==> config.mk <==
export PLATFORM = asap7
export DESIGN_NAME = sipo_rx_ctrl
export DESIGN_NICKNAME = d
export VERILOG_FILES = /design/src/rtl/sipo_rx_ctrl.sv
export SDC_FILE = /design/constraint.sdc
export NUM_CORES = 1
export LEC_CHECK = 0
export ABC_AREA = 1
export BUFFER_PORTS_ARGS = -buffer_cell BUFx4_ASAP7_75t_R
export CORE_MARGIN = 1
export CORE_UTILIZATION = 37
export CORNER = BC
export DETAILED_ROUTE_END_ITERATION = 16
export SYNTH_ARGS = -nofsm -noshare
export SYNTH_HDL_FRONTEND = slang
export SYNTH_SLANG_ARGS = --single-unit
==> constraint.sdc <==
# times in ps, capacitances in fF
create_clock -name clk -period 170 [get_ports clk]
set_input_delay 34 -clock clk [delete_from_list [all_inputs] [get_ports clk]]
set_output_delay 34 -clock clk [all_outputs]
set_load 5 [all_outputs]
==> src/rtl/sipo_rx_ctrl.sv <==
// -----------------------------------------------------------------------------
// sipo_rx_ctrl
//
// Sequencing controller for a DW-bit serial-in/parallel-out shift register
// (MSB-in, shift-right). A start strobe frames a word. Per-bit valid strobes
// gate the SIPO shift enable. After exactly DW accepted bits, the SIPO parallel
// output is captured into a holding register. That register is offered
// downstream on a valid/ready handshake.
//
// Ports:
//   clk         rising-edge clock
//   rst         asynchronous, active-low reset
//   start_i     begin a new word (sampled only in IDLE)
//   bit_vld_i   serial bit present on the SIPO input this cycle
//   sipo_out_i  parallel output of the controlled SIPO
//   sft_enb_o   shift enable to the SIPO
//   data_o      captured word
//   data_vld_o  data_o holds an unconsumed word
//   data_rdy_i  downstream accepts data_o
//   busy_o      a word is being assembled or captured
//   bit_cnt_o   bits accepted so far in the current word
//   ovf_o       sticky flag: a completed word was dropped
//   ovf_clr_i   synchronous clear of ovf_o (a new overflow wins)
// -----------------------------------------------------------------------------
module sipo_rx_ctrl #(
  parameter  int DW = 4,
  localparam int CW = $clog2(DW)
) (
  input  logic          clk,
  input  logic          rst,
  input  logic          start_i,
  input  logic          bit_vld_i,
  input  logic [DW-1:0] sipo_out_i,
  output logic          sft_enb_o,
  output logic [DW-1:0] data_o,
  output logic          data_vld_o,
  input  logic          data_rdy_i,
  output logic          busy_o,
  output logic [CW-1:0] bit_cnt_o,
  output logic          ovf_o,
  input  logic          ovf_clr_i
);

  typedef enum logic [1:0] {
    IDLE  = 2'd0,
    SHIFT = 2'd1,
    CAPT  = 2'd2
  } state_t;

  localparam logic [CW-1:0] LAST_BIT = CW'(DW - 1);

  state_t        state;
  logic [CW-1:0] bit_cnt;
  logic [DW-1:0] data_q;
  logic          data_vld_q;
  logic          ovf_q;

  // The shift enable must follow bit_vld_i in the same cycle, because the SIPO
  // samples the serial bit on the same edge. Only that path is combinational.
  // busy is a pure state decode.
  assign sft_enb_o  = (state == SHIFT) && bit_vld_i;
  assign busy_o     = (state != IDLE);
  assign bit_cnt_o  = bit_cnt;
  assign data_o     = data_q;
  assign data_vld_o = data_vld_q;
  assign ovf_o      = ovf_q;

  // NOTE: all state below uses non-blocking assignments, so every register
  // samples pre-edge values and the decisions in one block do not race.
  // NOTE: the holding register is reset together with the control state, so
  // data_o reads zero after reset instead of holding a stale word.
  always_ff @(posedge clk or negedge rst) begin
    if (!rst) begin
      state      <= IDLE;
      bit_cnt    <= '0;
      data_q     <= '0;
      data_vld_q <= 1'b0;
      ovf_q      <= 1'b0;
    end else begin
      // A downstream transfer empties the holding register. A capture below
      // may refill it on the same edge.
      if (data_vld_q && data_rdy_i) begin
        data_vld_q <= 1'b0;
      end

      // Clearing has lower priority: a capture-time overflow overrides it.
      if (ovf_clr_i) begin
        ovf_q <= 1'b0;
      end

      unique case (state)
        IDLE: begin
          if (start_i) begin
            state   <= SHIFT;
            bit_cnt <= '0;
          end
        end

        SHIFT: begin
          if (bit_vld_i) begin
            if (bit_cnt == LAST_BIT) begin
              state   <= CAPT;
              bit_cnt <= '0;
            end else begin
              bit_cnt <= bit_cnt + 1'b1;
            end
          end
        end

        CAPT: begin
          state <= IDLE;
          // The word can load if the register is empty, or if its old content
          // leaves on this same edge. Otherwise the new word is dropped.
          if (!data_vld_q || data_rdy_i) begin
            data_q     <= sipo_out_i;
            data_vld_q <= 1'b1;
          end else begin
            ovf_q <= 1'b1;
          end
        end

        default: begin
          state <= IDLE;
        end
      endcase
    end
  end

endmodule

==> results of run 1 <==
## critical path, cell delays in order, from the launching register on
cell	delay, ps
DFFASRHQNx1	48
INVx3	12
NAND3x1	15
INVx2	7
BUFx4	22
## registers in the layout, indices dropped and copies added, names as in the netlist
signal / cells
data_o: 4
bit_cnt_o: 2
state: 2
data_vld_o: 1
ovf_o: 1
## metal layers
metal  part of all wire (%)  up-vias  GRT usage, %
M1                        -      215             -
M2                       38      260          7.89
M3                       48       28          8.30
M4                      5.7       16          2.30
M5                      6.5        0          2.15
M6                        0        0             0
M7                        0        -             0
## cell usage after synthesis
master / number
OAI21x1: 1
NOR2x1: 6
DFFASRHQNx1: 10
OR2x2: 1
BUFx6f: 1
NOR2x2: 1
NAND2x2: 1
AND2x2: 2
AO21x1: 1
INVx1: 10
INVx2: 1
TIEHIx1: 1
NAND2x1: 7
OAI22x1: 1
AOI21x1: 5
NAND3x1: 3
INVx3: 1
## metrics by stage
step / TNS [ps] / power [mW] / worst slack, ps / utilization, % / area [um^2]
final: 0 / 0.485 / 3.46 / 58.6 / 11.3
after global routing: -1.13 / 0.506 / -1.13 / 58.6 / 11.3
after CTS: 0 / 0.490 / 2.63 / 58.6 / 11.3
after detailed placement: 0 / 0.428 / 19.9 / 56.1 / 10.9
after global placement: 0 / 0.427 / 21.3 / 56.1 / 10.9
after floorplan: 0 / 0.345 / 35.3 / - / 8.05
## power groups by stage
stage               Sequential [mW]  Clock (mW)  Combinational (mW)
finish                        0.162      0.0510               0.273
global route                  0.164      0.0563               0.285
CTS                           0.162      0.0521               0.276
detailed placement            0.170           0               0.258
global placement              0.170           0               0.257
floorplan                     0.164           0               0.181
## path summary, 6_finish.rpt
check | startpoint | endpoint | slack (ps) | cells past startpoint
setup / recovery | state[0] | sft_enb_o | 3 | 4
hold / removal | rst | data_o[2] | 4 | 1
setup reg to reg | state[1] | data_o[2] | 18 | 6
hold reg to reg | ovf_o | ovf_o | 39 | 1
max in group asynchronous | rst | state[0] | 154 | 1
min in group clk | ovf_clr_i | ovf_o | 15 | 2
## kinds of logic (layout without fill, tap and decap cells)
family,count (synthesis),in the layout
AOI/OAI and AO/OA,8,8
buffers and inverters,13,38
DFF,10,10
other,1,10
and+or+nand+nor,21,21
## repair_timing
| action | in CTS | in global routing |
|---|---|---|
| setup buffers | 3 | 0 |
| setup endpoints to repair | 1 | 1 |
| cloned | 0 | 0 |
## cell type report
class | count | area [um^2]
clock buffer | 3 | 0.219
fill | 134 | 8.02
inverter | 12 | 0.569
multi-input combinational | 29 | 3.11
sequential | 10 | 3.79
tap | 32 | 0.933
tie | 10 | 0.437
timing repair buffer | 23 | 2.29
## placed cells by master (no fill, tap or decap), types with 2 or more instances in the layout
master / Yosys / final
BUFx4: 0 / 19
INVx1: 10 / 10
DFFASRHQNx1: 10 / 10
TIEHIx1: 1 / 10
NAND2x1: 7 / 7
NOR2x1: 6 / 6
AOI21x1: 5 / 5
BUFx3: 0 / 4
NAND3x1: 3 / 3
BUFx2: 0 / 3
AND2x2: 2 / 2
==> results.sh, run 1 <==
export IMPL_synth_adder_area_share_pct=0
export IMPL_leakage_nw=5.84
export IMPL_first_pass_iters=2
export IMPL_hold_viol=0
export IMPL_cts_hold_buf=0
export IMPL_p_sw_mw=0.212
export IMPL_cp_required_ps=136
export IMPL_yosysWarnings=1
export IMPL_areaGrowthSynthToFinish_pct=48.2
export IMPL_drv_slew=0
export IMPL_synth_cell_area_um2=7.65
export IMPL_wl_per_cell_um=1.03
export IMPL_yosysSeqAreaShare_pct=49.5
export IMPL_cts_made_buffers=3
export IMPL_synthTopCellsByArea="DFFASRHQNx1 50%, NAND2x1 8.0%, AOI21x1 7.6%"
export IMPL_postRouteAntennaNets=0
export IMPL_cts_max_level=1
export IMPL_instances_no_fill=119
export IMPL_vias_per_cell=4.36
export IMPL_fp_coreArea_um2=19.4
export IMPL_grt_max_degree=11
export IMPL_synth_cell_types=17
export IMPL_power_frac_comb_pct=56.2
export IMPL_vias=519
export IMPL_max_cap_violations=0
export IMPL_cts_root_buf="BUFx2"
export IMPL_antenna_cells=0
export IMPL_synthXorXnorAreaFrac_pct=0
export IMPL_synth_comb_area_leader="simple AND/OR/NAND/NOR gates"
export IMPL_timing_final_crit_period_ps=167
export IMPL_die_area_um2=42.9
export IMPL_p_sw_share_pct=43.7
export IMPL_post_synth_inst_count=53
export IMPL_die_h_um=6.55
export IMPL_grtUsageTotal_pct=4.20
export IMPL_status="complete, no violations"
export IMPL_hold_path_class="in2async"
export IMPL_power_density_mw_per_mm2=42800
export IMPL_num_rows=16
export IMPL_insertion_delay_ps=28
export IMPL_start_util_pct=39.5
export IMPL_cts_tree="done"
export IMPL_synth_compound_area_share_pct=12.2
export IMPL_relSlewSlack_pct=88.9
export IMPL_clk_pin_slew_ps=13
export IMPL_clockPowerShare_pct=10.5
export IMPL_cp_max_fo=3
export IMPL_setup_viol=0
export IMPL_dpl_cell_count=113
export IMPL_die_w_um=6.55
export IMPL_skew_ps=1.35
export IMPL_synth_seq_cells=10
export IMPL_pwr_share_seq_pct=33.3
export IMPL_yosys_area_top_type_share_pct=49.5
export IMPL_yosysTopAreaCell="DFFASRHQNx1"
export IMPL_rsz0062_at_grt="yes"
export IMPL_drt_m2_wl_um=47
export IMPL_worstPathArrival_ps=133
export IMPL_grt_pass1_vias=540
export IMPL_gp_congestion=0.485
export IMPL_grt_overflow=0
export IMPL_io_pins=20
export IMPL_dp_hpwl_um=103
export IMPL_fmax_mhz=6000
export IMPL_clk_path_buf_depth=2
export IMPL_route_detailed_drc=0
export IMPL_synth_simple_area_share_pct=28.4
export IMPL_grt_pass1_wl_um=222
export IMPL_cts_sinks=10
export IMPL_io_buffers=19
export IMPL_cts_resized_gates=0
export IMPL_wl_m3_um=59
export IMPL_synth_avg_cell_area_um2=0.144
export IMPL_whs_ps=3.65
export IMPL_tightest_slew_ps=35.7
export IMPL_wirelength_um=123
export IMPL_drive_gt1_share_pct=37.9
export IMPL_power_report_internal_total_mw=0.273
export IMPL_nets=99
export IMPL_ir_drop_mv=10.0
export IMPL_fin_crit_sh_pct=98.0
export IMPL_critPathCaptureType="output port"
export IMPL_drt_iter0_markers=7
export IMPL_route_m4_wl_um=7
export IMPL_start_kind="flip-flop"
export IMPL_crit_type="reg2out"
Note: power is estimated with default switching activity, not from simulation.
==> inputs of run 2 (changes only) <==
- CORE_UTILIZATION: 37 -> 40
- PLACE_DENSITY: not set -> 0.66
==> results.sh, run 2 (synthesis gave the netlist of run 1 again) <==
export IMPL_placed_cell_area_um2=10.8
export IMPL_layout_setup_ws_ps=5.43
export IMPL_cp_max_fo=2
export IMPL_fin_util_pct=65.8
export IMPL_skew_ps=1.60
export IMPL_crit_path_start="state[1]"
export IMPL_reg2reg_slack_ps=12
export IMPL_critPathCaptureType="output port"
export IMPL_leakage_nw=6.02
export IMPL_grtUsageTotal_pct=4.10
export IMPL_clk_pin_slew_ps=13
export IMPL_worstReg2RegStart="state[1]"
export IMPL_dp_hpwl_um=103
export IMPL_setup_viol=0
export IMPL_ir_drop_mv=11.3
export IMPL_cts_tree="done"
export IMPL_vias_per_cell=4.38
export IMPL_insertion_delay_ps=28
export IMPL_stdcell_area_um2=11.5
export IMPL_hold_viol=0
export IMPL_drive_gt1_share_pct=39.8
export IMPL_mostFrequentLayoutCells="19 x BUFx4, 10 x INVx1, 10 x DFFASRHQNx1, 10 x TIEHIx1, 7 x NAND2x1"
export IMPL_power_density_mw_per_mm2=43100
export IMPL_grtUsagem4_pct=2.96
export IMPL_start_util_pct=43.7
export IMPL_r2r_end="data_o[3]"
export IMPL_die_area_um2=40.6
export IMPL_dpl_cell_count=111
export IMPL_worstPathArrival_ps=131
export IMPL_route_detailed_drc=0
export IMPL_dp_slack_ps=19.8
export IMPL_endpoint="busy_o"
export IMPL_relSlewSlack_pct=88.9
export IMPL_hold_path_class="in2async"
export IMPL_use_m2_pct=8.18
export IMPL_first_pass_iters=3
export IMPL_drt_iter0_markers=1
export IMPL_use_m3_pct=6.83
export IMPL_cts_made_buffers=3
export IMPL_wl_per_cell_um=1.05
export IMPL_drv_slew=0
export IMPL_fp_coreArea_um2=17.5
export IMPL_layout_commonest_cell="BUFx4"
export IMPL_grt_pass1_wl_um=211
export IMPL_fmax_mhz=6080
export IMPL_gp_congestion=0.494
export IMPL_vias=517
export IMPL_cts_root_buf="BUFx2"
export IMPL_wirelength_um=124
export IMPL_grt_overflow=0
export IMPL_status="complete, no violations"
export IMPL_io_pins=20
export IMPL_num_rows=15
export IMPL_rsz0062_at_grt="no"
export IMPL_start_kind="flip-flop"
export IMPL_clk_path_buf_depth=2
export IMPL_fin_tns_setup_ps=0
export IMPL_postRouteAntennaNets=0
export IMPL_die_h_um=6.37
export IMPL_cts_max_level=1
export IMPL_die_w_um=6.37
export IMPL_top_usage_layer="M2"
export IMPL_timing_final_crit_period_ps=165
export IMPL_fin_crit_sh_pct=96.8
export IMPL_io_buffers=19
export IMPL_areaGrowthSynthToFinish_pct=50.3
export IMPL_r2r_cells=6
export IMPL_crit_type="reg2out"
export IMPL_tightest_slew_ps=35.5
export IMPL_max_cap_violations=0
export IMPL_instances_no_fill=118
export IMPL_largest_reg_flops=4
export IMPL_antenna_cells=0
export IMPL_grt_max_degree=11
export IMPL_cp_required_ps=136
export IMPL_cts_sinks=10
export IMPL_grt_pass1_vias=572
export IMPL_nets=100
[run 2: how the worst min path moves through the flow]
| stage | from | end | slack, ps | cells past startpoint |
|---|---|---|---|---|
| 5_1_grt | rst | data_vld_o | 2 | 1 |
| 4_1_cts | rst | data_vld_o | 3 | 1 |
| 6_report | rst | data_vld_o | 3 | 1 |
| 2_1_floorplan | rst | bit_cnt_o[0] | 17 | 0 |
| 3_3_place_gp | data_o[2] | data_o[2] | 39 | 1 |
| 3_5_place_dp | data_o[1] | data_o[1] | 40 | 1 |
[run 2: timing repair]
| action | 4_1_cts | 5_1_grt |
|---|---|---|
| setup endpoints to repair | 1 | 1 |
| hold buffers | 0 | 0 |
| setup buffers | 3 | 1 |
| gates resized for setup | 0 | 1 |
[run 2: worst max-delay path: stages (launching register included)]
cell,delay (ps)
DFFASRHQNx1,52
BUFx3,20
NAND2x1,8
BUFx4,21
[run 2: metrics by stage]
step           hold WS (ps)  power, mW
6_report               3.26      0.496
5_1_grt                2.41      0.514
4_1_cts                3.17      0.490
3_5_place_dp           39.6      0.428
3_3_place_gp           39.1      0.426
2_1_floorplan          17.1      0.345
[run 2: metal layers]
layer	up-vias	share of wire [%]	wire, um
M5	0	8.9	11
M6	0	0	0
M4	13	8.1	10
M1	216	-	-
M3	29	44	55
M7	-	0	0
M2	259	37	46
[run 2: layout make-up]
cell class	count	area [um^2]
Multi-Input combinational cell	29	3.24
Clock buffer	3	0.219
Timing Repair Buffer	24	2.38
Tap cell	30	0.875
Inverter	12	0.569
Tie cell	10	0.437
Sequential cell	10	3.79
Fill cell	110	5.99
[run 2: power by group]
part / switching, mW / internal, mW
Clock: 0.0277 / 0.0237
Sequential: 0.0319 / 0.131
Combinational: 0.157 / 0.125
==> inputs of run 3 (changes only) <==
- ABC_AREA: 1 -> 0
- BUFFER_PORTS_ARGS: -buffer_cell BUFx4_ASAP7_75t_R -> not set
- DONT_BUFFER_PORTS: not set -> 1
- PLACE_DENSITY: 0.66 -> not set
- PLACE_DENSITY_LB_ADDON: not set -> 0.2
==> results.sh, run 3 <==
export IMPL_synth_cell_types=18
export IMPL_cp_required_ps=136
export IMPL_power_density_mw_per_mm2=49000
export IMPL_yosysWarnings=1
export IMPL_start_kind="flip-flop"
export IMPL_ys_flop_type="DFFASRHQNx1"
export IMPL_synth_cell_area_um2=7.20
export IMPL_cts_max_level=1
export IMPL_first_pass_iters=2
export IMPL_crit_family="flip-flops"
export IMPL_fp_coreArea_um2=17.1
export IMPL_io_buffers=0
export IMPL_insertion_delay_ps=29
export IMPL_cp_max_fo=5
export IMPL_cts_root_buf="BUFx2"
export IMPL_crit_type="reg2out"
export IMPL_num_rows=15
export IMPL_dp_hpwl_um=96.4
export IMPL_start_util_pct=42.2
export IMPL_skew_ps=1.46
export IMPL_rsz0062_at_grt="no"
export IMPL_fin_crit_sh_pct=95.8
export IMPL_postRouteAntennaNets=0
export IMPL_mostFrequentLayoutCells="10 x INVx1, 10 x DFFASRHQNx1, 10 x TIEHIx1"
export IMPL_cts_made_buffers=3
export IMPL_yosysSeqAreaShare_pct=52.6
export IMPL_areaGrowthSynthToFinish_pct=29.3
export IMPL_critPathMaxStageDelay_ps=45
export IMPL_path_cells="INVx1 -> AND3x1"
export IMPL_synth_common_cells="10 x DFFASRHQNx1, 10 x INVx1, 4 x AO21x2, 4 x NOR2x1, 3 x OR4x1"
export IMPL_placed_cell_area_um2=8.44
export IMPL_drive_gt1_share_pct=30.4
export IMPL_timing_final_crit_period_ps=163
export IMPL_fin_tns_setup_ps=0
export IMPL_synth_seq_cells=10
export IMPL_cts_tree="done"
export IMPL_grt_pass1_vias=502
export IMPL_leakage_nw=4.19
export IMPL_cpMaxStageDelayCell="DFFASRHQNx1"
export IMPL_synthTopCellsByArea="DFFASRHQNx1 53%, INVx1 6.1%, AO21x2 5.7%"
export IMPL_grt_overflow=0
export IMPL_vias_per_cell=5.29
export IMPL_yosys_area_top_type_share_pct=52.6
export IMPL_async_flop_share_pct=100
export IMPL_path_buf_inv=1
export IMPL_gp_congestion=0.458
export IMPL_nets=80
export IMPL_die_h_um=6.24
export IMPL_io_pins=20
export IMPL_ir_drop_mv=9.64
export IMPL_synth_avg_cell_area_um2=0.147
export IMPL_critPathCaptureType="output port"
export IMPL_post_synth_inst_count=49
export IMPL_hold_viol=0
export IMPL_route_detailed_drc=0
export IMPL_whs_ps=2.50
export IMPL_drv_slew=0
export IMPL_grt_max_degree=11
export IMPL_setup_viol=0
export IMPL_die_area_um2=39.0
export IMPL_relSlewSlack_pct=87.8
export IMPL_antenna_cells=0
export IMPL_max_cap_violations=0
export IMPL_fmax_mhz=6140
export IMPL_cts_sinks=10
export IMPL_yosysTopAreaCell="DFFASRHQNx1"
export IMPL_stdcell_area_um2=9.32
export IMPL_drt_iter0_markers=18
export IMPL_die_w_um=6.24
export IMPL_hold_path_class="in2async"
export IMPL_grt_pass1_wl_um=207
export IMPL_wirelength_um=131
export IMPL_largest_reg_flops=4
export IMPL_grtUsageTotal_pct=4.67
export IMPL_wl_per_cell_um=1.32
export IMPL_clk_path_buf_depth=2
export IMPL_worstPathArrival_ps=129
export IMPL_clk_pin_slew_ps=14
export IMPL_status="complete, no violations"
export IMPL_vias=524
export IMPL_tightest_slew_ps=39.0
[run 3: cell count changes after synthesis, sizes merged, moves of 2 or more]
cell,before,now
AOI21,5,1
NOR2,7,4
NAND2,8,1
NAND3,3,0
OR4,0,3
AND3,0,2
AO21,1,6
[run 3: cell families after synthesis]
kind of cell | share of synthesized area [%]
buf+inv | 11.1
simple gates | 15.6
other cells | 0.607
flops | 52.6
compound gates | 20.0
[run 3: what timing repair did]
item / CTS / global route
hold buffers: 3 / 0
setup buffers: 1 / 2
gates resized for setup: 0 / 0
endpoints found under the setup margin: 1 / 1
endpoints found under the hold margin: 12 / 0
[run 3: layout make-up]
cell class                      instances  area (um^2)
Timing Repair Buffer                    9        0.744
Inverter                               11        0.510
Tap cell                               30        0.875
Multi-Input combinational cell         25         2.57
Clock buffer                            4        0.394
Fill cell                              81         7.74
Tie cell                               10        0.437
Sequential cell                        10         3.79
[run 3: power breakdown]
| group | switching [mW] | internal (mW) |
|---|---|---|
| registers | 0.0309 | 0.129 |
| logic | 0.130 | 0.0857 |
| clock network | 0.0309 | 0.0499 |
[run 3: routing by layer]
layer	GRT usage [%]	wire, um	vias to the layer above
M2	8.43	35	273
M6	0	0	0
M1	-	-	189
M7	0	0	-
M3	8.41	59	46
M5	3.80	16	0
M4	2.78	19	16
[run 3: per-stage QoR]
step                worst slack [ps]  power [mW]  instances  utilization (%)
global route                    2.71       0.471         99             54.6
global placement                24.1       0.362         89             49.5
finish                          7.07       0.457         99             54.6
CTS                             1.65       0.453         97             53.6
detailed placement              22.7       0.362         89             49.5
floorplan                       28.0       0.340         58                -
[run 3: worst paths after layout]
check                               end  cells after the start  slack (ps)     startpoint
max reg2reg                   data_o[3]                      5          21       state[1]
max in group asynchronous  bit_cnt_o[1]                      1         156            rst
max                           sft_enb_o                      2           7       state[0]
min in group clk              data_o[0]                      1           7  sipo_out_i[0]
min                           data_o[1]                      1           3            rst
min reg2reg                       ovf_o                      1          39          ovf_o
